<file path="src/rtl/traffic_phase_arbiter.sv">
// Four-approach traffic phase FSM (ALL_RED/GREEN/YELLOW), round-robin grant; EMERGENCY_PREEMPT_EN adds preemption.
// Latency: req/emg_req act on the next rising edge; all outputs registered.
// Backpressure: none; demand is level-sampled every cycle with no latching.
module traffic_phase_arbiter #(
  parameter int GREEN_MIN = 4,
  parameter int GREEN_MAX = 12,
  parameter int YELLOW_T  = 2,
  parameter int ALLRED_T  = 1
) (
  input  logic       clk,
  input  logic       rst,
  input  logic [3:0] req,
  input  logic [3:0] emg_req,
  output logic [2:0] light_path_left,
  output logic [2:0] light_path_right,
  output logic [2:0] light_straight,
  output logic [2:0] light_back,
  output logic [1:0] grant,
  output logic       phase_start
);

  localparam logic [8:0] GMIN = 9'(GREEN_MIN);
  localparam logic [8:0] GMAX = 9'(GREEN_MAX);
  localparam logic [8:0] YT   = 9'(YELLOW_T);
  localparam logic [8:0] ART  = 9'(ALLRED_T);

  typedef enum logic [1:0] {
    ALL_RED = 2'd0,
    GREEN   = 2'd1,
    YELLOW  = 2'd2
  } state_t;

  state_t     state, state_nxt;
  logic [7:0] cnt;
  logic [8:0] n;
  logic [1:0] grant_nxt;
  logic [1:0] rr_pick;
  logic [1:0] rr_idx;
  logic       rr_any;
  logic       others;
  logic       emg_any;
  logic [1:0] emg_idx;
  logic [2:0] lamp_nxt [4];

  // n is the 1-based count of cycles spent in the current state
  assign n = {1'b0, cnt} + 9'd1;

  always_comb begin
    rr_any  = |req;
    rr_pick = grant;
    rr_idx  = 2'd0;
    for (int k = 4; k >= 1; k--) begin
      rr_idx = grant + 2'(k);
      if (req[rr_idx]) begin
        rr_pick = rr_idx;
      end
    end
  end

  assign others = |(req & ~(4'b0001 << grant));

`ifdef EMERGENCY_PREEMPT_EN
  always_comb begin
    emg_any = |emg_req;
    emg_idx = 2'd0;
    for (int i = 3; i >= 0; i--) begin
      if (emg_req[i]) begin
        emg_idx = 2'(i);
      end
    end
  end
`else
  logic emg_unused;
  assign emg_unused = ^emg_req;
  assign emg_any    = 1'b0;
  assign emg_idx    = 2'd0;
`endif

  always_comb begin
    state_nxt = state;
    grant_nxt = grant;
    case (state)
      ALL_RED: begin
        if (n >= ART) begin
          if (emg_any) begin
            state_nxt = GREEN;
            grant_nxt = emg_idx;
          end else if (rr_any) begin
            state_nxt = GREEN;
            grant_nxt = rr_pick;
          end
        end
      end
      GREEN: begin
        if (emg_any) begin
          // the emergency owner holds green indefinitely; anyone else yields at once
          if (emg_idx != grant) begin
            state_nxt = YELLOW;
          end
        end else if ((n >= GMAX) || ((n >= GMIN) && (others || !req[grant]))) begin
          state_nxt = YELLOW;
        end
      end
      YELLOW: begin
        if (n >= YT) begin
          state_nxt = ALL_RED;
        end
      end
      default: begin
        state_nxt = ALL_RED;
      end
    endcase
  end

  always_comb begin
    for (int i = 0; i < 4; i++) begin
      lamp_nxt[i] = 3'b100;
      if (2'(i) == grant_nxt) begin
        if (state_nxt == GREEN) begin
          lamp_nxt[i] = 3'b001;
        end else if (state_nxt == YELLOW) begin
          lamp_nxt[i] = 3'b010;
        end
      end
    end
  end

  always_ff @(posedge clk) begin
    if (rst) begin
      state            <= ALL_RED;
      cnt              <= 8'd0;
      grant            <= 2'd3;
      phase_start      <= 1'b0;
      light_path_left  <= 3'b100;
      light_path_right <= 3'b100;
      light_straight   <= 3'b100;
      light_back       <= 3'b100;
    end else begin
      state       <= state_nxt;
      grant       <= grant_nxt;
      phase_start <= (state_nxt == GREEN) && (state != GREEN);
      if (state_nxt != state) begin
        cnt <= 8'd0;
      end else if (cnt != 8'hFF) begin
        cnt <= cnt + 8'd1;
      end
      light_path_left  <= lamp_nxt[0];
      light_path_right <= lamp_nxt[1];
      light_straight   <= lamp_nxt[2];
      light_back       <= lamp_nxt[3];
    end
  end

endmodule

</file>
<file path="config.mk">
export PLATFORM = ihp-sg13g2
export DESIGN_NAME = traffic_phase_arbiter
export DESIGN_NICKNAME = d
export VERILOG_FILES = /design/src/rtl/traffic_phase_arbiter.sv
export SDC_FILE = /design/constraint.sdc
export NUM_CORES = 1
export LEC_CHECK = 0
export ABC_AREA = 1
export BUFFER_PORTS_ARGS = -buffer_cell sg13g2_buf_1
export CORE_MARGIN = 25
export CORE_UTILIZATION = 60
export CTS_CLUSTER_DIAMETER = 40
export DETAILED_ROUTE_END_ITERATION = 10
export GPL_ROUTABILITY_DRIVEN = 0
export HOLD_SLACK_MARGIN = 0.02
export PLACE_DENSITY = 0.91
export REMOVE_ABC_BUFFERS = 1
export SYNTH_ARGS = -nofsm -noshare
export SYNTH_HDL_FRONTEND = slang
export SYNTH_SLANG_ARGS = --single-unit
</file>
<file path="constraint.sdc">
create_clock -name clk -period 3.4 [get_ports clk]
set_clock_uncertainty 0.2 [all_clocks]
set_input_delay 0.51 -clock clk [delete_from_list [all_inputs] [get_ports clk]]
set_output_delay 0.51 -clock clk [all_outputs]
set_load 0.02 [all_outputs]
</file>
==> results of run 1 <==
[worst paths after layout]
check | depth (start not counted) | slack (ps) | startpoint | endpoint
max reg2reg | 10 | 1680 | grant[0] | light_straight[0]
max | 10 | 1680 | grant[0] | light_straight[0]
min reg2reg | 2 | 140 | cnt[7] | cnt[7]
min | 2 | 140 | cnt[7] | cnt[7]
[power breakdown]
part	switching [mW]	total [mW]	internal (mW)
Combinational	0.137	0.201	0.0644
Clock	0.0582	0.0905	0.0322
Sequential	0.0117	0.447	0.436
[final cells by class]
class	count	area, sq um
clock buffer	5	45.4
clock inverter	3	16.3
fill	185	1000
inverter	19	120
multi-input combinational	136	1150
sequential	25	1220
tie	25	181
timing repair buffer	21	152
[critical path, delay by kind of cell, from the launching register on]
family | cells | cell delay [ps]
AND/OR/NAND/NOR | 6 | 470
XOR/XNOR | 2 | 410
flip-flops | 1 | 210
buffers and inverters | 2 | 290
[synth_stat cells, drive strengths merged, types with 2 or more instances]
library cell,count
nand3,10
a21oi,9
nor2b,11
inv,19
dfrbpq,25
nor3,3
xor2,2
nor2,37
nand2b,5
nand2,51
o21ai,4
xnor2,2
[layer usage]
metal	track usage [%]	vias to the layer above
Metal4	0	0
Metal5	0	-
Metal3	6.44	29
Metal2	12.7	506
Metal1	-	655
[sequential cells by signal, summed over array words and instances (netlist names)]
register	cells
cnt	8
grant	2
light_back	3
light_path_left	3
light_path_right	3
light_straight	3
phase_start	1
state	2
[cells by family after synthesis]
family | after synthesis | share of synthesized area [%]
other | 1 | 0.285
and+or+nand+nor | 119 | 37.8
buffers and inverters | 20 | 6.48
DFF | 25 | 48.1
xor gates and xnor gates | 4 | 2.28
AOI/OAI and AO/OA | 13 | 5.06
[layout by cell type (no fill, tap or decap), types with 2 or more instances in the layout]
cell type,synthesis,final
a21oi_1,7,7
a21oi_2,2,2
buf_1,0,21
buf_2,0,5
dfrbpq_1,25,25
inv_1,16,19
inv_2,2,2
nand2_1,44,44
nand2_2,7,7
nand2b_1,4,4
nand3_1,10,10
nor2_1,36,36
nor2b_1,9,9
nor2b_2,2,2
nor3_1,3,3
o21ai_1,4,4
tiehi,1,25
xnor2_1,2,2
xor2_1,2,2
==> flow_summary_export.csv, run 1 <==
group,metric,value,unit
status,status,"complete, no violations",
synthesis,synthFlopType,"dfrbpq_1",
placed_design,dp_slack,1620,ps
clock_tree,clock-sinks,25,
clock_tree,h-tree-depth,2,
synthesis,ys_warn_count,1,
critical_path,path_cells,"buf_1, xor2_1, inv_1, nand2_1, nand2_1, nand2_2, nand2_2, xnor2_1, nand3_1, nor2_1",
routing,dr.pass1.iters,4,
power_and_ir_drop,leakagePower,75.1,nW
critical_path,worst_setup_path_end_kind,"flip-flop",
finish,n_antenna_cell,0,
routing,drt_wl_total,4040,um
timing,whs,135,ps
timing,post-route-period-util,50.6,%
critical_path,worstSetupPathType,"flip-flop to flip-flop",
finish,syn_to_final_growth,13.5,%
timing,maxSlewViolCount,0,
global_route,grt_pass1_vias,1165,
timing,drv_fanout,0,
min_path,min_path_type,"flip-flop to flip-flop",
routing,drc,0,
global_route,grt_max_degree,9,
clock_tree,worstSkewPairLatency,200,ps
floorplan,core,0.00389,sq mm
clock_tree,postCtsSetupRepairBufs,0,
floorplan,dieWidth,115,um
floorplan,start_util,65.5,%
clock_tree,cts_inserted_buffers,5,
placed_design,post_dp_cell_area,0.00283,sq mm
finish,postLayoutCoreUtil,74.3,%
synthesis,synth_top_area_share,48.1,%
synthesis,synth-seq-area-share,48.1,%
synthesis,synth_cells,182,
clock_tree,cts_tree,"built",
floorplan,core.rowCount,16,
floorplan,num_io_pins,25,
clock_tree,ctsRootBufferMaster,"buf_2",
timing,tns,0,ps
critical_path,critPathRequiredTime,3270,ps
routing,dr_wl_metal3,1620,um
floorplan,die_area,0.0133,sq mm
global_route,grt_use_total,4.61,%
timing,fmax,581,MHz
routing,drt_iter0_markers,96,
routing,top_layer,"Metal4",
critical_path,worstPathMaxFanout,7,
power_and_ir_drop,p_per_area,256,mW/mm^2
placed_design,dp_hpwl,3350,um
timing,finalHoldViolCount,0,
critical_path,crit_path_top_delay_cell,"xor2_1",
synthesis,ys_seq_elements,25,
power_and_ir_drop,total_power,739,uW
synthesis,synth.area.top_cells,"dfrbpq_1 48%, nand2_1 13%, nor2_1 10%, nand3_1 3.6%, inv_1 3.4%",
routing,drt-metal2-wl,2250,um
synthesis,synth_cell_types,23,
floorplan,taps,0,
global_route,gr-total-overflow,0,
critical_path,cp-start-kind,"flip-flop",
finish,finalNonFillerCells,234,
routing,dr_total_vias,1190,
finish,layout-drive-gt1-share,8.97,%
critical_path,cp.arrival,1590,ps
global_route,antenna_found_initial,0,
placed_design,io_buffers,20,
timing,period_needed,1720,ps
global_route,grt_pass1_wl,6740,um
routing,viasPerCell,5.09,
synthesis,synth.largest_area_cell,"dfrbpq_1",
power_and_ir_drop,ir_drop,2.75,mV
routing,antenna_left,0,
job,maxCapViolCount,0,
timing,rsz0062_at_grt,"no",
clock_tree,postCtsHoldBufs,0,
clock_tree,ctsResizeCount,0,
clock_tree,cts.clk_slew.worst_paths,70,ps
critical_path,cpPeakStageDelay,230,ps
finish,nets,243,
floorplan,die_y,115,um
synthesis,syn_avg_cell_area,14.0,sq um
routing,post_drt_wl_per_cell,17.3,um
timing,setup_viol,0,
synthesis,syn_area,0.00255,sq mm
timing,layout_setup_ws,1680,ps
routing,route.metal4.wl,162,um
finish,final_cell_area,0.00289,sq mm
placed_design,dpl.cell_count,226,
clock_tree,clock_path_buffers,2,
timing,relSlewSlack,91.5,%
timing,tightest_slew,214,ps
Note: power is estimated with default switching activity, not from simulation.
==> run 2, diff against run 1 <==
Settings changed: ABC_AREA 1 to 0, CORE_UTILIZATION 60 to 55, PLACE_DENSITY 0.91 to 0.85.
Clock period 3.4 ns to 1.7 ns, I/O delays scaled along.
==> flow_summary_export.csv, run 2 <==
group,metric,value,unit
placed_design,dpl.cell_count,183,
status,status,"complete, no violations",
global_route,antenna_found_initial,0,
clock_tree,clock_path_buffers,2,
finish,final_cell_area,0.00273,sq mm
synthesis,synth.area.top_cells,"dfrbpq_1 51%, nand2_1 4.5%, a21oi_1 3.8%, a221oi_1 3.6%, nand2b_1 3.0%",
clock_tree,cts_tree,"built",
placed_design,io_buffers,20,
finish,multi_input_area,0.00108,sq mm
critical_path,critPathRequiredTime,1570,ps
critical_path,worst_setup_path_end_kind,"flip-flop",
clock_tree,clock-sinks,25,
critical_path,path_buf_inv,0,
placed_design,dp_slack,110,ps
critical_path,crit_path_top_delay_cell,"dfrbpq_1",
floorplan,dieWidth,116,um
job,maxCapViolCount,0,
finish,nFillCells,218,
synthesis,yosys-top-cells-count,"25 x dfrbpq_1, 15 x nand2_1, 10 x a21oi_1",
global_route,metal3_usage,5.98,%
global_route,top_usage_layer,"Metal2",
finish,largest_register_ff_count,8,
power_and_ir_drop,ir_drop,3.18,mV
floorplan,start_util,57.1,%
synthesis,synth-seq-area-share,51.1,%
timing,finalHoldViolCount,0,
routing,drt-metal2-wl,2200,um
global_route,grtUsagemetal2,12.1,%
finish,n_antenna_cell,0,
critical_path,cpPeakStageDelay,250,ps
floorplan,die_y,116,um
critical_path,cp.arrival,1410,ps
timing,fmax,646,MHz
timing,maxSlewViolCount,0,
floorplan,num_io_pins,25,
floorplan,taps,0,
critical_path,r2r_end,"cnt[1]",
finish,layout_common_cells,"25 x dfrbpq_1, 25 x tiehi, 22 x buf_1",
clock_tree,h-tree-depth,2,
synthesis,ys_seq_elements,25,
critical_path,critPathTopFamily,"simple AND/OR/NAND/NOR gates",
global_route,use_metal4,0.136,%
timing,tns,0,ps
synthesis,synth_cell_types,32,
power_and_ir_drop,p_per_area,437,mW/mm^2
clock_tree,cts_inserted_buffers,5,
global_route,grt_pass1_vias,1070,
clock_tree,worstSkewPairLatency,210,ps
global_route,grt_pass1_wl,6710,um
routing,drt_iter0_markers,100,
timing,setup_viol,0,
finish,finalNonFillerCells,191,
timing,whs,74.6,ps
min_path,worstHoldStart,"rst",
clock_tree,postCtsSetupRepairBufs,0,
timing,drv_fanout,0,
routing,dr_total_vias,1142,
synthesis,syn_avg_cell_area,16.9,sq um
synthesis,synth_top_area_share,51.1,%
synthesis,synth.largest_area_cell,"dfrbpq_1",
routing,drt_wl_total,4020,um
placed_design,post_dp_cell_area,0.00266,sq mm
global_route,grt_max_degree,9,
global_route,gr-total-overflow,0,
floorplan,die_area,0.0135,sq mm
synthesis,synth_cells,142,
timing,tightest_slew,345,ps
timing,rsz0062_at_grt,"no",
critical_path,rrSetupSlack,150,ps
global_route,grt_use_total,4.37,%
routing,viasPerCell,5.98,
clock_tree,cts.clk_slew.worst_paths,80,ps
timing,period_needed,1550,ps
critical_path,worstPathMaxFanout,8,
floorplan,core.rowCount,17,
min_path,min_to,"state[0]",
clock_tree,ctsResizeCount,0,
routing,route.metal4.wl,250,um
routing,post_drt_wl_per_cell,21.1,um
finish,seq_area,0.00122,sq mm
critical_path,path_cells,"nor4_2, nand4_1, nand2_1, a22oi_1, a221oi_1",
critical_path,worstSetupPathType,"flip-flop to flip-flop",
min_path,whs_path_depth,2,
critical_path,cp-start-kind,"flip-flop",
finish,nets,200,
critical_path,path_depth,5,
timing,post-route-period-util,91.1,%
placed_design,dp_hpwl,3250,um
power_and_ir_drop,leakagePower,102,nW
floorplan,core,0.00419,sq mm
timing,layout_setup_ws,151,ps
routing,antenna_left,0,
routing,dr_wl_metal3,1580,um
finish,top_register,"cnt",
clock_tree,ctsRootBufferMaster,"buf_2",
clock_tree,postCtsHoldBufs,0,
finish,layout-drive-gt1-share,5.24,%
synthesis,ys_warn_count,1,
routing,dr.pass1.iters,4,
critical_path,r2r_start,"cnt[7]",
synthesis,synthFlopType,"dfrbpq_1",
timing,relSlewSlack,86.3,%
min_path,min_path_type,"input port to flip-flop",
critical_path,r2r_cells,5,
routing,drc,0,
synthesis,synth_most_common_cell,"dfrbpq_1",
finish,syn_to_final_growth,13.7,%
synthesis,syn_area,0.00240,sq mm
## run 2: changes by cell type in the layout (fill, tap and decap cells not counted), sizes merged, moves of 5 or more
cell,before,now
and2,1,6
a221oi,0,6
a22oi,0,5
nand2,51,15
nor2,37,9
inv,22,7
nor2b,11,4
## run 2: worst max path at each step
stage               startpoint      to  slack [ps]
finish                  cnt[7]  cnt[1]         150
global route            cnt[5]  cnt[1]          50
CTS                     cnt[7]  cnt[1]         170
detailed placement      req[0]  cnt[1]         110
global placement        req[0]  cnt[1]         150
floorplan               req[0]  cnt[4]         400
## run 2: report_power, final
part	total (mW)	internal, mW	switching (mW)
Clock	0.185	0.0644	0.120
Sequential	0.844	0.827	0.0174
Combinational	0.163	0.0569	0.106
## run 2: final cells by class
cell class | instances | area share, %
clock buffers | 5 | 1.66
repair buffers | 22 | 5.86
clock inverters | 3 | 0.599
tie cells | 25 | 6.66
flip-flops and latches | 25 | 44.9
multi-input cells | 107 | 39.5
inverters | 4 | 0.799
## run 2: cell families after synthesis
logic type / share of synthesized area (%)
simple gates: 28.8
compound gates: 14.7
flops: 51.1
buf+inv: 3.71
xor+xnor: 0.606
mux: 0.757
other cells: 0.303
## run 2: worst reg2reg max path: stages, from the launching register on
cell and delay, ps:
dfrbpq_1 250, nor4_2 200, nand4_1 250, nand2_1 90, a22oi_1 230, a221oi_1 190
## run 2: through the flow
stage	util (%)	power, mW
floorplan	-	0.970
global placement	63.5	1.01
detailed placement	63.5	1.02
CTS	65.0	1.20
global route	65.0	1.24
finish	65.0	1.19
## run 2: routing by layer
layer,vias to the layer above,part of all wire [%]
Metal3,71,39
Metal2,465,55
Metal1,606,-
Metal5,-,0
Metal4,0,6.2
==> run 3, diff against run 2 <==
Settings changed: ABC_AREA 0 to unset, CORE_MARGIN 25 to 20, MAX_ROUTING_LAYER set to Metal4.
==> flow_summary_export.csv, run 3 (synthesis gave the netlist of run 2 again) <==
group,metric,value,unit
routing,viasPerCell,6.10,
power_and_ir_drop,comb_power_share,13.9,%
floorplan,die_area,0.0112,sq mm
global_route,grt_pass1_vias,1139,
critical_path,worst_setup_path_end_kind,"flip-flop",
clock_tree,ctsResizeCount,0,
critical_path,crit_path_top_delay_cell,"dfrbpq_1",
critical_path,cpPeakStageDelay,250,ps
placed_design,io_buffers,20,
critical_path,cp-start-kind,"flip-flop",
power_and_ir_drop,power_frac_clock,15.1,%
timing,period_needed,1510,ps
global_route,grt_max_degree,9,
routing,antenna_left,0,
critical_path,critPathTopFamily,"simple AND/OR/NAND/NOR gates",
clock_tree,clock_path_buffers,2,
finish,syn_to_final_growth,13.7,%
routing,dr_total_vias,1165,
finish,top_register,"cnt",
timing,layout_setup_ws,192,ps
critical_path,cp.arrival,1360,ps
finish,final_cell_area,0.00273,sq mm
finish,largest_register_ff_count,8,
power_and_ir_drop,sw_frac_of_total,20.2,%
timing,post-route-period-util,88.7,%
floorplan,core.rowCount,16,
clock_tree,cts_tree,"built",
clock_tree,postCtsHoldBufs,0,
power_and_ir_drop,ir_drop,2.51,mV
critical_path,worstSetupPathType,"flip-flop to flip-flop",
power_and_ir_drop,p_int,948,uW
critical_path,worstPathMaxFanout,8,
timing,drv_fanout,0,
finish,finalNonFillerCells,191,
floorplan,taps,0,
clock_tree,worstSkewPairLatency,200,ps
timing,tns,0,ps
floorplan,start_util,60.3,%
critical_path,path_cells,"nor4_2, nand4_1, nand2_1, a22oi_1, a221oi_1",
floorplan,core,0.00398,sq mm
clock_tree,clock-sinks,25,
timing,tightest_slew,358,ps
routing,drt-metal2-wl,2110,um
timing,whs,70.5,ps
global_route,grt_pass1_wl,6600,um
min_path,min_path_type,"input port to flip-flop",
power_and_ir_drop,pwr-share-seq,71.0,%
floorplan,dieWidth,106,um
min_path,whs_path_depth,2,
clock_tree,ctsRootBufferMaster,"buf_2",
clock_tree,postCtsSetupRepairBufs,0,
routing,drt_iter0_markers,73,
floorplan,num_io_pins,25,
status,status,"complete, no violations",
routing,route.metal4.wl,239,um
clock_tree,cts.clk_slew.worst_paths,80,ps
timing,rsz0062_at_grt,"no",
global_route,antenna_found_initial,0,
timing,fmax,663,MHz
job,maxCapViolCount,0,
timing,maxSlewViolCount,0,
critical_path,path_buf_inv,0,
timing,relSlewSlack,85.7,%
timing,setup_viol,0,
power_and_ir_drop,p_sw,239,uW
critical_path,path_depth,5,
placed_design,post_dp_cell_area,0.00266,sq mm
floorplan,die_y,106,um
routing,dr_wl_metal3,1600,um
finish,nets,200,
routing,drc,0,
finish,layout-drive-gt1-share,5.24,%
power_and_ir_drop,leakagePower,90.2,nW
finish,layout_common_cells,"25 x dfrbpq_1, 25 x tiehi, 22 x buf_1",
power_and_ir_drop,p_per_area,436,mW/mm^2
clock_tree,h-tree-depth,2,
placed_design,dpl.cell_count,183,
placed_design,dp_slack,85.7,ps
clock_tree,cts_inserted_buffers,5,
placed_design,dp_hpwl,3180,um
global_route,gr-total-overflow,0,
finish,n_antenna_cell,0,
global_route,grt_use_total,7.44,%
critical_path,critPathRequiredTime,1560,ps
routing,dr.pass1.iters,4,
timing,finalHoldViolCount,0,
routing,drt_wl_total,3950,um
routing,post_drt_wl_per_cell,20.7,um
critical_path,r2r_cells,5,
-- run 3: cell counts in the layout (fill, tap and decap cells not counted) --
Identical to the previous run, type by type.
-- run 3: path summary, 6_finish.rpt --
kind,start,end,slack (ps)
max reg2reg,cnt[7],cnt[1],190
max,cnt[7],cnt[1],190
min reg2reg,cnt[0],cnt[0],120
min,rst,state[0],70
-- run 3: power by group through the flow --
stage | logic (mW) | clock network (mW) | registers (mW)
after floorplan | 0.0957 | 0 | 0.874
after global placement | 0.157 | 0 | 0.857
after detailed placement | 0.164 | 0 | 0.858
after CTS | 0.164 | 0.188 | 0.842
after global routing | 0.186 | 0.208 | 0.843
final | 0.165 | 0.180 | 0.843
-- run 3: layer usage --
layer | share of wire (%) | GRT usage (%) | vias to the layer above
Metal3 | 40 | 7.41 | 52
Metal5 | 0 | - | -
Metal2 | 54 | 14.9 | 512
Metal4 | 6.1 | 0 | 0
Metal1 | - | - | 601
-- run 3: area by class of cell --
class / count / area, sq um
fillers: 194 / 1250
multi-input cells: 107 / 1080
clock buffers: 5 / 45.4
flip-flops and latches: 25 / 1220
inverters: 4 / 21.8
tie cells: 25 / 181
repair buffers: 22 / 160
clock inverters: 3 / 16.3
-- run 3: per-stage QoR --
step	utilization, %	total power, mW
2_1_floorplan	-	0.970
5_1_grt	68.5	1.24
4_1_cts	68.5	1.19
3_3_place_gp	67.0	1.01
3_5_place_dp	67.0	1.02
6_report	68.5	1.19
